[src/rtl/argmax_pkg.sv]
// Shared sizing helpers and defaults for the argmax compare tree.
package argmax_pkg;
  localparam int DEF_N_CLASS = 10;
  localparam int DEF_DATA_W  = 26;

  function automatic int clog2(input int n);
    int r;
    r = 0;
    while ((1 << r) < n) r++;
    return r;
  endfunction

  function automatic int idx_w(input int n);
    return (clog2(n) < 1) ? 1 : clog2(n);
  endfunction

  // Surviving nodes after lvl pairwise-reduction levels.
  function automatic int nodes_at(input int n, input int lvl);
    return (n + (1 << lvl) - 1) >> lvl;
  endfunction
endpackage

[src/rtl/argmax_cmp_node.sv]
// Registered two-input max node; left wins on ties so the lower index survives.
module argmax_cmp_node #(
  parameter int DATA_W = 26,
  parameter int IDX_W  = 4,
  parameter int SIGNED = 1
) (
  input  logic              clk,
  input  logic              GlobalReset,
  input  logic              en,
  input  logic              l_vld,
  input  logic [DATA_W-1:0] l_val,
  input  logic [IDX_W-1:0]  l_idx,
  input  logic              r_vld,
  input  logic [DATA_W-1:0] r_val,
  input  logic [IDX_W-1:0]  r_idx,
  output logic              vld,
  output logic [DATA_W-1:0] val,
  output logic [IDX_W-1:0]  idx
);
  logic l_wins;
  logic in_vld;

  always_comb begin
    if (SIGNED != 0) l_wins = $signed(l_val) >= $signed(r_val);
    else             l_wins = l_val >= r_val;
  end

  assign in_vld = l_vld & r_vld;

  // Value/index only load on a valid beat so outputs hold across bubbles.
  always_ff @(posedge clk or negedge GlobalReset) begin
    if (!GlobalReset) begin
      vld <= 1'b0;
      val <= '0;
      idx <= '0;
    end else if (en) begin
      vld <= in_vld;
      if (in_vld) begin
        val <= l_wins ? l_val : r_val;
        idx <= l_wins ? l_idx : r_idx;
      end
    end
  end
endmodule

[src/rtl/argmax_selector.sv]
// Pipelined argmax: input register stage followed by a registered binary compare tree,
// globally stalled when the output result is not taken.
module argmax_selector
  import argmax_pkg::*;
#(
  parameter int N_CLASS = DEF_N_CLASS,
  parameter int DATA_W  = DEF_DATA_W,
  parameter int SIGNED  = 1,
  localparam int IDX_W  = idx_w(N_CLASS)
) (
  input  logic                      clk,
  input  logic                      GlobalReset,
  input  logic                      in_valid,
  output logic                      in_ready,
  input  logic [N_CLASS*DATA_W-1:0] in_data,
  output logic                      out_valid,
  input  logic                      out_ready,
  output logic [IDX_W-1:0]          out_idx,
  output logic [DATA_W-1:0]         out_max
);
  localparam int LVLS = clog2(N_CLASS);

  logic stall;
  logic en;
  logic s0_vld;
  logic [N_CLASS-1:0][DATA_W-1:0] s0_val;

  assign stall    = out_valid & ~out_ready;
  assign en       = ~stall;
  assign in_ready = en;

  always_ff @(posedge clk or negedge GlobalReset) begin
    if (!GlobalReset) begin
      s0_vld <= 1'b0;
      s0_val <= '0;
    end else if (en) begin
      s0_vld <= in_valid;
      if (in_valid) s0_val <= in_data;
    end
  end

  for (genvar l = 0; l <= LVLS; l++) begin : g_lvl
    localparam int NN = nodes_at(N_CLASS, l);
    logic [NN-1:0]             vld;
    logic [NN-1:0][DATA_W-1:0] val;
    logic [NN-1:0][IDX_W-1:0]  idx;

    if (l == 0) begin : g_in
      for (genvar k = 0; k < NN; k++) begin : g_leaf
        assign vld[k] = s0_vld;
        assign val[k] = s0_val[k];
        assign idx[k] = IDX_W'(k);
      end
    end else begin : g_tree
      localparam int NP = nodes_at(N_CLASS, l - 1);
      for (genvar k = 0; k < NN; k++) begin : g_node
        // An unpaired last node is compared against itself: left wins, so it passes through.
        localparam int LI = 2 * k;
        localparam int RI = (2 * k + 1 < NP) ? 2 * k + 1 : 2 * k;
        argmax_cmp_node #(
          .DATA_W(DATA_W),
          .IDX_W (IDX_W),
          .SIGNED(SIGNED)
        ) u_node (
          .clk        (clk),
          .GlobalReset(GlobalReset),
          .en         (en),
          .l_vld      (g_lvl[l-1].vld[LI]),
          .l_val      (g_lvl[l-1].val[LI]),
          .l_idx      (g_lvl[l-1].idx[LI]),
          .r_vld      (g_lvl[l-1].vld[RI]),
          .r_val      (g_lvl[l-1].val[RI]),
          .r_idx      (g_lvl[l-1].idx[RI]),
          .vld        (vld[k]),
          .val        (val[k]),
          .idx        (idx[k])
        );
      end
    end
  end

  assign out_valid = g_lvl[LVLS].vld[0];
  assign out_max   = g_lvl[LVLS].val[0];
  assign out_idx   = g_lvl[LVLS].idx[0];
endmodule

[config.mk]
export PLATFORM = asap7
export DESIGN_NAME = argmax_selector
export DESIGN_NICKNAME = d
export VERILOG_FILES = /design/src/rtl/argmax_pkg.sv /design/src/rtl/argmax_cmp_node.sv /design/src/rtl/argmax_selector.sv
export SDC_FILE = /design/constraint.sdc
export NUM_CORES = 1
export LEC_CHECK = 0
export ABC_AREA = 0
export BUFFER_PORTS_ARGS = -buffer_cell BUFx3_ASAP7_75t_R
export CAP_MARGIN = 20
export CORE_MARGIN = 0.75
export CORE_UTILIZATION = 66
export CORNER = BC
export CTS_CLUSTER_DIAMETER = 15
export DETAILED_ROUTE_END_ITERATION = 8
export GPL_TIMING_DRIVEN = 0
export PLACE_DENSITY = 0.94
export SLEW_MARGIN = 20
export SYNTH_ARGS = -nofsm -noshare
export SYNTH_HDL_FRONTEND = slang
export SYNTH_SLANG_ARGS = --single-unit
[constraint.sdc]
# times in ps, capacitances in fF
create_clock -name clk -period 620 [get_ports clk]
set_input_delay 124 -clock clk [delete_from_list [all_inputs] [get_ports clk]]
set_output_delay 124 -clock clk [all_outputs]
set_load 1 [all_outputs]
# Word-level counts from Yosys, hierarchy flattened
# Index checks and enable logic that the tools add are counted.
# op_classes
reduce_logical	5
bitwise_logic	3
order_cmp	9
n_mux	18
# op_table
operator	n
$ge 26x26->1	9
$mux 26	9
$mux 4	4
$reduce_and 2->1	5
$mux 1	5
$not 1->1	2
$and 1x1->1	1
# word_totals
output_inout_bits	32
inputBits	264
register_bits	595
word_cells	72

# Depth between registers and ports, before layout
# Gate-level depths: netlist (run 1).
# logic_depth
word_depth	4
depth_mapped	12
mapped_depth_nobuf	9

# Hierarchy
# A second synthesis (run 1) with hierarchy kept.
# unflattened
hier_cells	5002
area_unflattened_um2	690.830
# by_module_without_submodules
mod	cells_per_inst	n_inst	area_each_um2	seq_area_each_um2
argmax_cmp_node	349	11	47.079	11.751
argmax_selector	1163	1	172.963	98.940

# Worst setup path before layout (run 1)
# No wires, ideal clock.
# synth_path
kind	in2out
start	input port out_ready
end	output port in_ready
setup_slack_ps	290.0
required_time_ps	496.0
cell_stages	4
n_path_buf	2
t_arrival_ps	206.0
path_cell_list	NOR2x1 -> INVx1 -> BUFx2 -> BUFx2
# synth_between
elab_chain_len	3
# synth_lines
item	line	rtl
from (decl)	argmax_selector.sv:17	input logic out_ready,
$not 1->1	argmax_selector.sv:28	assign stall = out_valid & ~out_ready;
$and 1x1->1	argmax_selector.sv:28	
$not 1->1 (no line)	n/a	
to (decl)	argmax_selector.sv:14	output logic in_ready,
# Every way passes these cells.

# Worst setup path after layout (run 1)
# layout_path
start	register g_lvl[4].g_tree.g_node[0].u_node.vld
end	output port in_ready
# layout_between
elab_chain_len	2
# layout_lines
item	line	rtl
from (decl)	argmax_cmp_node.sv:16	output logic vld,
from (signal assigned)	argmax_cmp_node.sv:37	vld <= in_vld;
$and 1x1->1	argmax_selector.sv:28	
$not 1->1 (no line)	n/a	
# Every way passes these cells.

==> out/metrics.yaml, run 1 <==
run:
  drv_cap: 0
finish:
  final_layout_size_suffix_gt1_frac: 0.243
  seq_area_um2: 217
  post-route-util: 0.766
  fillers: 3258
  multi_input_area_um2: 237
  final_cells: 4479
  area_growth_pct: 15.1
  nNetsFinal: 4470
  diodes: 0
hold_path:
  hold_class: "reg -> reg"
  hp-start: "g_lvl[4].g_tree.g_node[0].u_node.val[25]$_DFFE_PN0P_"
  hold_end: "g_lvl[4].g_tree.g_node[0].u_node.val[25]$_DFFE_PN0P_"
  whs_path_depth: 1
placement:
  dp.final_hpwl_mm: 8.84
  portBuffers: 295
  dp.cells: 4424
  place_congestion: 0.621
timing:
  setup_viol: 0
  hold_viol_final: 0
  skew_ps: 10.5
  slew_headroom: 0.272
  worst-slew-pin-transition_ps: 233
  finalCriticalPeriod_ps: 390
  clock.fmax_mhz: 2560
  rsz0062_at_grt: "no"
  drv_slew: 0
  finalCritPeriodShare: 0.630
  fin_hold_ws_ps: 38.4
power_and_ir_drop:
  vdd_drop_max_mv: 7.54
  power_density_nw_per_um2: 13700
  total_power_mw: 7.72
  leakagePower_nw: 268
synthesis:
  synth_most_common_cell: "DFFASRHQNx1"
  ys_warn_count: 1
  synthTopCellsByArea: "DFFASRHQNx1 (44%), NOR2x1 (6.7%), AO21x1 (6.1%)"
  yosysTopAreaCell: "DFFASRHQNx1"
  postSynth.asyncResetShare: 1.00
  ys_seq_area_frac: 0.444
  syn_inst: 3303
  yosysTopAreaCellShare: 0.444
  avgSynthCellArea_um2: 0.148
  netlist_top_cells_count: "DFFASRHQNx1 (572), NOR2x1 (373), AO21x1 (338), INVx1 (330), AND3x1 (297)"
  ys.flop_type: "DFFASRHQNx1"
  yosysUniqueCellTypes: 50
  ys_ff_latch: 572
  syn_area_um2: 488
worst_setup_path:
  r2r-end: "g_lvl[2].g_tree.g_node[1].u_node.val[15]$_DFFE_PN0P_"
  critPathRequiredTime_ps: 496
  rrSetupSlack_ps: 299
  reg2reg_depth: 11
  cpPeakStageDelay_ps: 53
  worstSetupStartpointType: "flip-flop"
  critPathKind: "reg -> out"
  endpoint_kind: "output port"
  path_cells: "NOR2x1 -> INVx1 -> BUFx2 -> BUFx2 -> BUFx3"
  worst-path-max-fanout: 10
  reg2reg_from: "g_lvl[1].g_tree.g_node[3].u_node.val[19]$_DFFE_PN0P_"
  worstPathArrival_ps: 266
  crit_path_top_delay_cell: "DFFASRHQNx1"
  crit_top_cell: "BUFx2"
clock_network:
  cts_root_buf: "BUFx8"
  htreeDepth: 1
  cts_hold_buf: 0
  tritoncts: "done"
  post-cts-setup-buffer-count: 0
  clock_sinks: 572
  numCtsBuffers: 29
  ctsResizeCount: 0
  clockBufferDepth: 3
  cts.reportedPaths.clkPinSlew_ps: 14
  clock_latency_ps: 82
route:
  wl_mm: 11.5
  via_per_inst: 8.22
  drt_iter0_markers: 1238
  drtAntennaViolNets: 0
  num_vias: 36800
  wire_per_inst_um: 2.57
  remaining_drc_errors: 0
  drtPass1Iterations: 6
die:
  die_area_um2: 824
  core_area_um2: 733
  ioPinCount: 296
  die_w_um: 28.7
  rows: 100
  die_h_um: 28.7
  initial_utilization: 0.666
outcome:
  status: "completed"
grt:
  grt_pass1_wl_mm: 17.4
  grt_max_degree: 132
  gr-total-overflow: 0
  grt_pass1_vias: 32100
  track_usage: 0.162
==> registers in the layout, indices dropped and copies added, names as in the netlist <==
signal	cells
g_lvl.g_tree.g_node.u_node.idx	21
g_lvl.g_tree.g_node.u_node.val	286
g_lvl.g_tree.g_node.u_node.vld	4
g_lvl.val	260
s0_vld	1
==> worst max-delay path: cells and delay by family, from the launching register on <==
kind | cells | cell delay, ps
buffers and inverters | 4 | 110
flip-flops | 1 | 53
AND/OR/NAND/NOR | 1 | 22
==> layer usage <==
metal,share of wire,track usage,vias up,routed length [um]
M7,0,0,-,0
M3,0.49,0.329,4023,5620
M2,0.31,0.401,19600,3540
M4,0.17,0.0398,373,1990
M1,-,-,12800,-
M6,0.00061,0,0,7
M5,0.033,0.0306,14,375
==> layout make-up <==
| class | instances | share of cell area |
|---|---|---|
| sequential | 572 | 0.386 |
| clock inverter | 15 | 0.00423 |
| buffer | 257 | 0.0354 |
| tie | 572 | 0.0445 |
| inverter | 330 | 0.0257 |
| timing repair buffer | 301 | 0.0506 |
| multi-input combinational | 2143 | 0.422 |
| clock buffer | 38 | 0.0185 |
| tap | 251 | 0.0130 |
==> cell families (layout without fill, tap and decap cells) <==
group	Yosys count	count (layout)	share of synthesized area
xor+xnor	124	124	0.0409
simple gates	1060	1060	0.196
compound gates	926	926	0.240
fa+ha+maj	33	33	0.00887
other cells	1	572	0.0000896
flops	572	572	0.444
buf+inv	587	941	0.0703
==> layout by cell type, fill, tap and decap left out, drive strengths merged, types with 61 or more instances in the layout <==
cell	Yosys	routed
NAND2	84	84
AND4	71	71
AOI21	61	61
TIEHI	1	572
XNOR2	109	109
NOR2	374	374
INV	330	341
AND2	103	103
AOI211	105	105
AND3	298	298
BUF	257	596
DFFASRHQN	572	572
AO21	339	339
==> power breakdown <==
group | internal, mW | leakage (nW) | switching (mW)
sequential | 2.11 | 67.2 | 0.791
clock | 0.494 | 11.5 | 0.503
combinational | 1.93 | 189 | 1.89
==> metrics by stage <==
step	instance area [um^2]	worst slack, ps	setup TNS (ps)
floorplan	513	290	0
global placement	547	-19.4	-2285
detailed placement	548	239	0
CTS	561	235	0
global route	562	225	0
finish	562	230	0
==> how the worst max path moves through the flow <==
stage,startpoint,to,slack (ps)
3_3_place_gp,GlobalReset,g_lvl[0].val[67]$_DFFE_PN0P_,-19
5_1_grt,g_lvl[4].g_tree.g_node[0].u_node.vld$_DFFE_PN0N_,in_ready,225
6_report,g_lvl[4].g_tree.g_node[0].u_node.vld$_DFFE_PN0N_,in_ready,230
4_1_cts,g_lvl[4].g_tree.g_node[0].u_node.vld$_DFFE_PN0N_,in_ready,235
3_5_place_dp,out_ready,in_ready,239
2_1_floorplan,out_ready,in_ready,290
(Power assumes the default switching activity.)
==> run 2, diff against run 1 <==
ABC_AREA = 1   (was 0)
CORE_UTILIZATION = 56   (was 66)
PLACE_DENSITY = 0.86   (was 0.94)
clock period = 345 ps   (was 620 ps; I/O delays follow)
==> out/metrics.yaml, run 2 <==
outcome:
  status: "completed"
die:
  die_area_um2: 1060
  initial_utilization: 0.562
  core_area_um2: 966
  rows: 115
  die_h_um: 32.6
  die_w_um: 32.6
  ioPinCount: 296
timing:
  worst-slew-pin-transition_ps: 317
  finalSetupTns_ps: 0
  hold_viol_final: 0
  clock.fmax_mhz: 3130
  finalCritPeriodShare: 0.925
  drv_slew: 0
  fin_hold_ws_ps: 5.30
  skew_ps: 11.1
  slew_headroom: 0.00975
  fin_ws_ps: 26.0
  rsz0062_at_grt: "no"
  setup_viol: 0
  finalCriticalPeriod_ps: 319
worst_setup_path:
  r2r-end: "g_lvl[0].val[0]$_DFFE_PN0P_"
  reg2reg_depth: 8
  critPathRequiredTime_ps: 276
  worst-path-max-fanout: 10
  worstPathArrival_ps: 250
  worstSetupStartpointType: "flip-flop"
  rrSetupSlack_ps: 60
  critPathKind: "reg -> out"
  endpoint_kind: "output port"
  setup.worst_path.start: "g_lvl[4].g_tree.g_node[0].u_node.vld$_DFFE_PN0N_"
  crit_end: "in_ready"
  reg2reg_from: "g_lvl[4].g_tree.g_node[0].u_node.vld$_DFFE_PN0N_"
synthesis:
  ys_ff_latch: 572
  ys.flop_type: "DFFASRHQNx1"
  synthTopCellsByArea: "DFFASRHQNx1 (40%), OAI21x1 (12%), NOR2x1 (8.3%)"
  synth_most_common_cell: "OAI21x1"
  yosysTopAreaCellShare: 0.400
  postSynth.asyncResetShare: 1.00
  netlist_top_cells_count: "OAI21x1 (573), DFFASRHQNx1 (572), INVx1 (551), NOR2x1 (517), NAND2x1 (507)"
  ys_warn_count: 1
  syn_inst: 3940
  avgSynthCellArea_um2: 0.138
  yosysUniqueCellTypes: 29
  yosysTopAreaCell: "DFFASRHQNx1"
  syn_area_um2: 542
  ys_seq_area_frac: 0.400
hold_path:
  hold_class: "in -> reg"
finish:
  reg_top3: "g_lvl.g_tree.g_node.u_node.val (286), g_lvl.val (260), g_lvl.g_tree.g_node.u_node.idx (21)"
  final_common_cell: "OAI21x1"
  nNetsFinal: 5371
  largest_register_ffs: 286
  diodes: 0
  regMostFlops: "g_lvl.g_tree.g_node.u_node.val"
  fillers: 4646
  area_growth_pct: 17.4
  final_cells: 5419
  fin_area_um2: 637
  final_cell_mix: "OAI21x1 (573), DFFASRHQNx1 (572), TIEHIx1 (572)"
  post-route-util: 0.659
  final_layout_size_suffix_gt1_frac: 0.230
clock_network:
  numCtsBuffers: 30
  post-cts-setup-buffer-count: 0
  cts_root_buf: "BUFx8"
  tritoncts: "done"
  clock_latency_ps: 86
  clockBufferDepth: 3
  clock_sinks: 572
  cts.reportedPaths.clkPinSlew_ps: 18
  htreeDepth: 1
power_and_ir_drop:
  p_seq_frac: 0.288
  p_sw_mw: 7.90
  comb_power_share: 0.601
  leakagePower_nw: 314
  swShare: 0.465
  vdd_drop_max_mv: 9.88
  p_int_mw: 9.10
  power_density_nw_per_um2: 26700
  total_power_mw: 17.0
  p_clk_frac: 0.110
route:
  drt_iter0_markers: 754
  wl_m3_mm: 5.87
  drtAntennaViolNets: 0
  wire_per_inst_um: 2.12
  drtPass1Iterations: 4
  remaining_drc_errors: 0
  wl_m2_mm: 4.07
  m4_length_mm: 1.30
  num_vias: 37200
  via_per_inst: 6.86
  wl_mm: 11.5
grt:
  grt_max_degree: 118
  grt_pass1_vias: 34500
  grt_pass1_wl_mm: 18.0
  gr-total-overflow: 0
  track_usage: 0.129
placement:
  place_congestion: 0.593
  placed_cell_area_um2: 604
  dp_slack_ps: 21.5
  portBuffers: 295
  dp.final_hpwl_mm: 9.04
  dp.cells: 5099
run:
  drv_cap: 0
[run 2: changes by cell type in the layout (fill, tap and decap cells not counted), moves of 125 or more]
cell     delta
AND3x1    -293
BUFx2     +163
INVx1     +220
NAND2x1   +424
NOR2x1    +144
NOR3x1    +155
OAI21x1   +553
XOR2x2    +125
[run 2: worst min path at each step]
stage	startpoint	end	slack (ps)	cells past startpoint
floorplan	g_lvl[1].g_tree.g_node[3].u_node.idx[1]$_DFFE_PN0P_	g_lvl[1].g_tree.g_node[3].u_node.idx[1]$_DFFE_PN0P_	37	1
global placement	g_lvl[1].g_tree.g_node[3].u_node.idx[1]$_DFFE_PN0P_	g_lvl[1].g_tree.g_node[3].u_node.idx[1]$_DFFE_PN0P_	39	1
detailed placement	g_lvl[1].g_tree.g_node[3].u_node.idx[1]$_DFFE_PN0P_	g_lvl[1].g_tree.g_node[3].u_node.idx[1]$_DFFE_PN0P_	39	1
CTS	GlobalReset	g_lvl[0].val[45]$_DFFE_PN0P_	0.04	2
global route	in_data[110]	g_lvl[0].val[110]$_DFFE_PN0P_	2	3
finish	in_data[110]	g_lvl[0].val[110]$_DFFE_PN0P_	5	3
[run 2: worst max-delay path, cell delays in order, from the launching register on]
cell and delay [ps]:
DFFASRHQNx1 45, NOR2x1 34, INVx2 25, BUFx2 34, BUFx3 21
[run 2: metal layers]
| metal | vias to the layer above | GRT usage | share of wire |
|---|---|---|---|
| M5 | 6 | 0.0179 | 0.021 |
| M6 | 0 | 0 | 0.00017 |
| M2 | 20300 | 0.317 | 0.35 |
| M3 | 2568 | 0.275 | 0.51 |
| M1 | 14000 | - | - |
| M7 | - | 0 | 0 |
| M4 | 284 | 0.0195 | 0.11 |
[run 2: final cells by class]
cell class              instances  area (um^2)  share of cell area
inverters                     551         24.1              0.0379
tie cells                     572         25.0              0.0393
multi-input cells            2611          282               0.443
plain buffers                 205         19.4              0.0304
flip-flops and latches        572          217               0.341
clock buffers                  39         11.0              0.0173
well taps                     288         8.40              0.0132
repair buffers                564         47.5              0.0747
clock inverters                17         2.20             0.00346
[run 2: cell families after synthesis]
logic type / synth area share
flops: 0.400
buf+inv: 0.0801
compound gates: 0.203
other cells: 0.0000806
xor+xnor: 0.0794
fa+ha+maj: 0.00677
simple gates: 0.231
[run 2: power by group through the flow]
stage,clock [mW],sequential [mW],combinational [mW]
detailed placement,0,4.95,10.1
global placement,0,4.99,9.97
finish,1.88,4.90,10.2
CTS,1.88,4.89,10.2
global route,1.95,4.96,10.7
floorplan,0,4.72,9.03
[run 2: timing repair]
action                                  in CTS  in global routing
hold buffers                               261                  1
endpoints found under the setup margin       0                  1
resized for setup                            0                  1
hold endpoints to repair                   307                  7
==> run 3, diff against run 2 <==
ABC_AREA = 0   (was 1)
CORE_UTILIZATION = 55   (was 56)
PLACE_DENSITY = 0.85   (was 0.86)
==> out/metrics.yaml, run 3 (synthesis results as in run 1) <==
timing:
  drv_slew: 0
  finalCritPeriodShare: 0.932
  setup_viol: 0
  hold_viol_final: 0
  skew_ps: 11.7
  slew_headroom: 0.133
  finalCriticalPeriod_ps: 321
  worst-slew-pin-transition_ps: 277
  rsz0062_at_grt: "no"
  clock.fmax_mhz: 3110
grt:
  grt_pass1_vias: 32700
  gr-total-overflow: 0
  grt_util_m2: 0.360
  grtUsagem4: 0.0357
  grt_pass1_wl_mm: 18.1
  grt_max_degree: 112
  busiest_layer: "M2"
  gr-usage-m3: 0.294
  track_usage: 0.144
clock_network:
  numCtsBuffers: 30
  clockBufferDepth: 3
  cts_hold_buf: 250
  ctsResizeCount: 0
  htreeDepth: 1
  cts_root_buf: "BUFx8"
  tritoncts: "done"
  cts.reportedPaths.clkPinSlew_ps: 17
  clock_latency_ps: 84
  post-cts-setup-buffer-count: 0
  clock_sinks: 572
route:
  via_per_inst: 7.93
  drtAntennaViolNets: 0
  drtPass1Iterations: 4
  wire_per_inst_um: 2.53
  drt_iter0_markers: 1179
  wl_mm: 12.0
  remaining_drc_errors: 0
  num_vias: 37800
finish:
  largest_register_ffs: 286
  multi_input_area_um2: 237
  fillers: 4180
  fin_area_um2: 581
  final_layout_size_suffix_gt1_frac: 0.287
  final_cell_mix: "DFFASRHQNx1 (572), TIEHIx1 (572), BUFx2 (477)"
  final_cells: 4762
  reg_top3: "g_lvl.g_tree.g_node.u_node.val (286), g_lvl.val (260), g_lvl.g_tree.g_node.u_node.idx (21)"
  nNetsFinal: 4726
  seq_area_um2: 217
  diodes: 0
  post-route-util: 0.658
  regMostFlops: "g_lvl.g_tree.g_node.u_node.val"
  area_growth_pct: 19.0
outcome:
  status: "completed"
placement:
  dp.final_hpwl_mm: 8.99
  place_congestion: 0.622
  portBuffers: 295
  dp.cells: 4450
  placed_cell_area_um2: 549
power_and_ir_drop:
  total_power_mw: 14.0
  vdd_drop_max_mv: 10.5
  leakagePower_nw: 280
  power_density_nw_per_um2: 24100
die:
  core_area_um2: 884
  die_h_um: 31.3
  rows: 110
  initial_utilization: 0.553
  ioPinCount: 296
  die_area_um2: 980
  die_w_um: 31.3
worst_setup_path:
  cpPeakStageDelay_ps: 48
  worst-path-max-fanout: 10
  crit_path_top_delay_cell: "DFFASRHQNx1"
  crit_top_cell: "BUFx2"
  endpoint_kind: "output port"
  critPathRequiredTime_ps: 276
  worstPathArrival_ps: 252
  worstSetupStartpointType: "flip-flop"
  critPathKind: "reg -> out"
  path_cells: "NOR2x1 -> INVx1 -> BUFx2 -> BUFx2 -> BUFx3"
run:
  drv_cap: 0
hold_path:
  hold_class: "in -> async"
## run 3: where the power goes
| part | switching [mW] | leakage [nW] | internal [mW] |
|---|---|---|---|
| logic | 3.38 | 200 | 3.51 |
| clock network | 0.938 | 12.4 | 0.948 |
| registers | 1.44 | 67.2 | 3.80 |
| total | 5.75 | 280 | 8.26 |
## run 3: final cells by class
class                   count  area share
repair buffers            556      0.0803
inverters                 330      0.0248
plain buffers             257      0.0342
well taps                 276      0.0138
clock buffers              37      0.0188
multi-input cells        2143       0.408
flip-flops and latches    572       0.373
tie cells                 572      0.0430
clock inverters            19     0.00386
## run 3: per-layer routing
metal / vias up / wire [um]
M7: - / 0
M2: 20500 / 4030
M5: 2 / 256
M3: 3608 / 5950
M4: 283 / 1790
M1: 13300 / -
M6: 0 / 1
## run 3: metrics by stage
| stage | setup WS (ps) | hold WS (ps) | TNS (ps) |
|---|---|---|---|
| 2_1_floorplan | 58.7 | 36.2 | 0 |
| 3_3_place_gp | -291 | 37.6 | -124005 |
| 3_5_place_dp | 37.2 | 38.2 | 0 |
| 4_1_cts | 24.8 | 0.196 | 0 |
| 5_1_grt | 14.6 | 0.00521 | 0 |
| 6_report | 23.6 | 0.361 | 0 |
## run 3: worst paths after layout
path	start	cells past startpoint	endpoint	slack [ps]
worst max-delay path	g_lvl[4].g_tree.g_node[0].u_node.vld$_DFFE_PN0N_	5	in_ready	24
worst min-delay path	GlobalReset	2	g_lvl[0].val[118]$_DFFE_PN0P_	0.4
worst max register to register	g_lvl[0].val[60]$_DFFE_PN0P_	10	g_lvl[1].g_tree.g_node[1].u_node.val[21]$_DFFE_PN0P_	25
worst min register to register	g_lvl[3].g_tree.g_node[0].u_node.idx[2]$_DFFE_PN0P_	1	g_lvl[3].g_tree.g_node[0].u_node.idx[2]$_DFFE_PN0P_	38
max in group asynchronous	GlobalReset	6	g_lvl[0].val[72]$_DFFE_PN0P_	61
min in group clk	in_data[25]	2	g_lvl[0].val[25]$_DFFE_PN0P_	2
## run 3: critical path, delay by kind of cell (launching register included)
family	cells	cell delay, ps
buf+inv	4	105
flops	1	48
simple gates	1	19
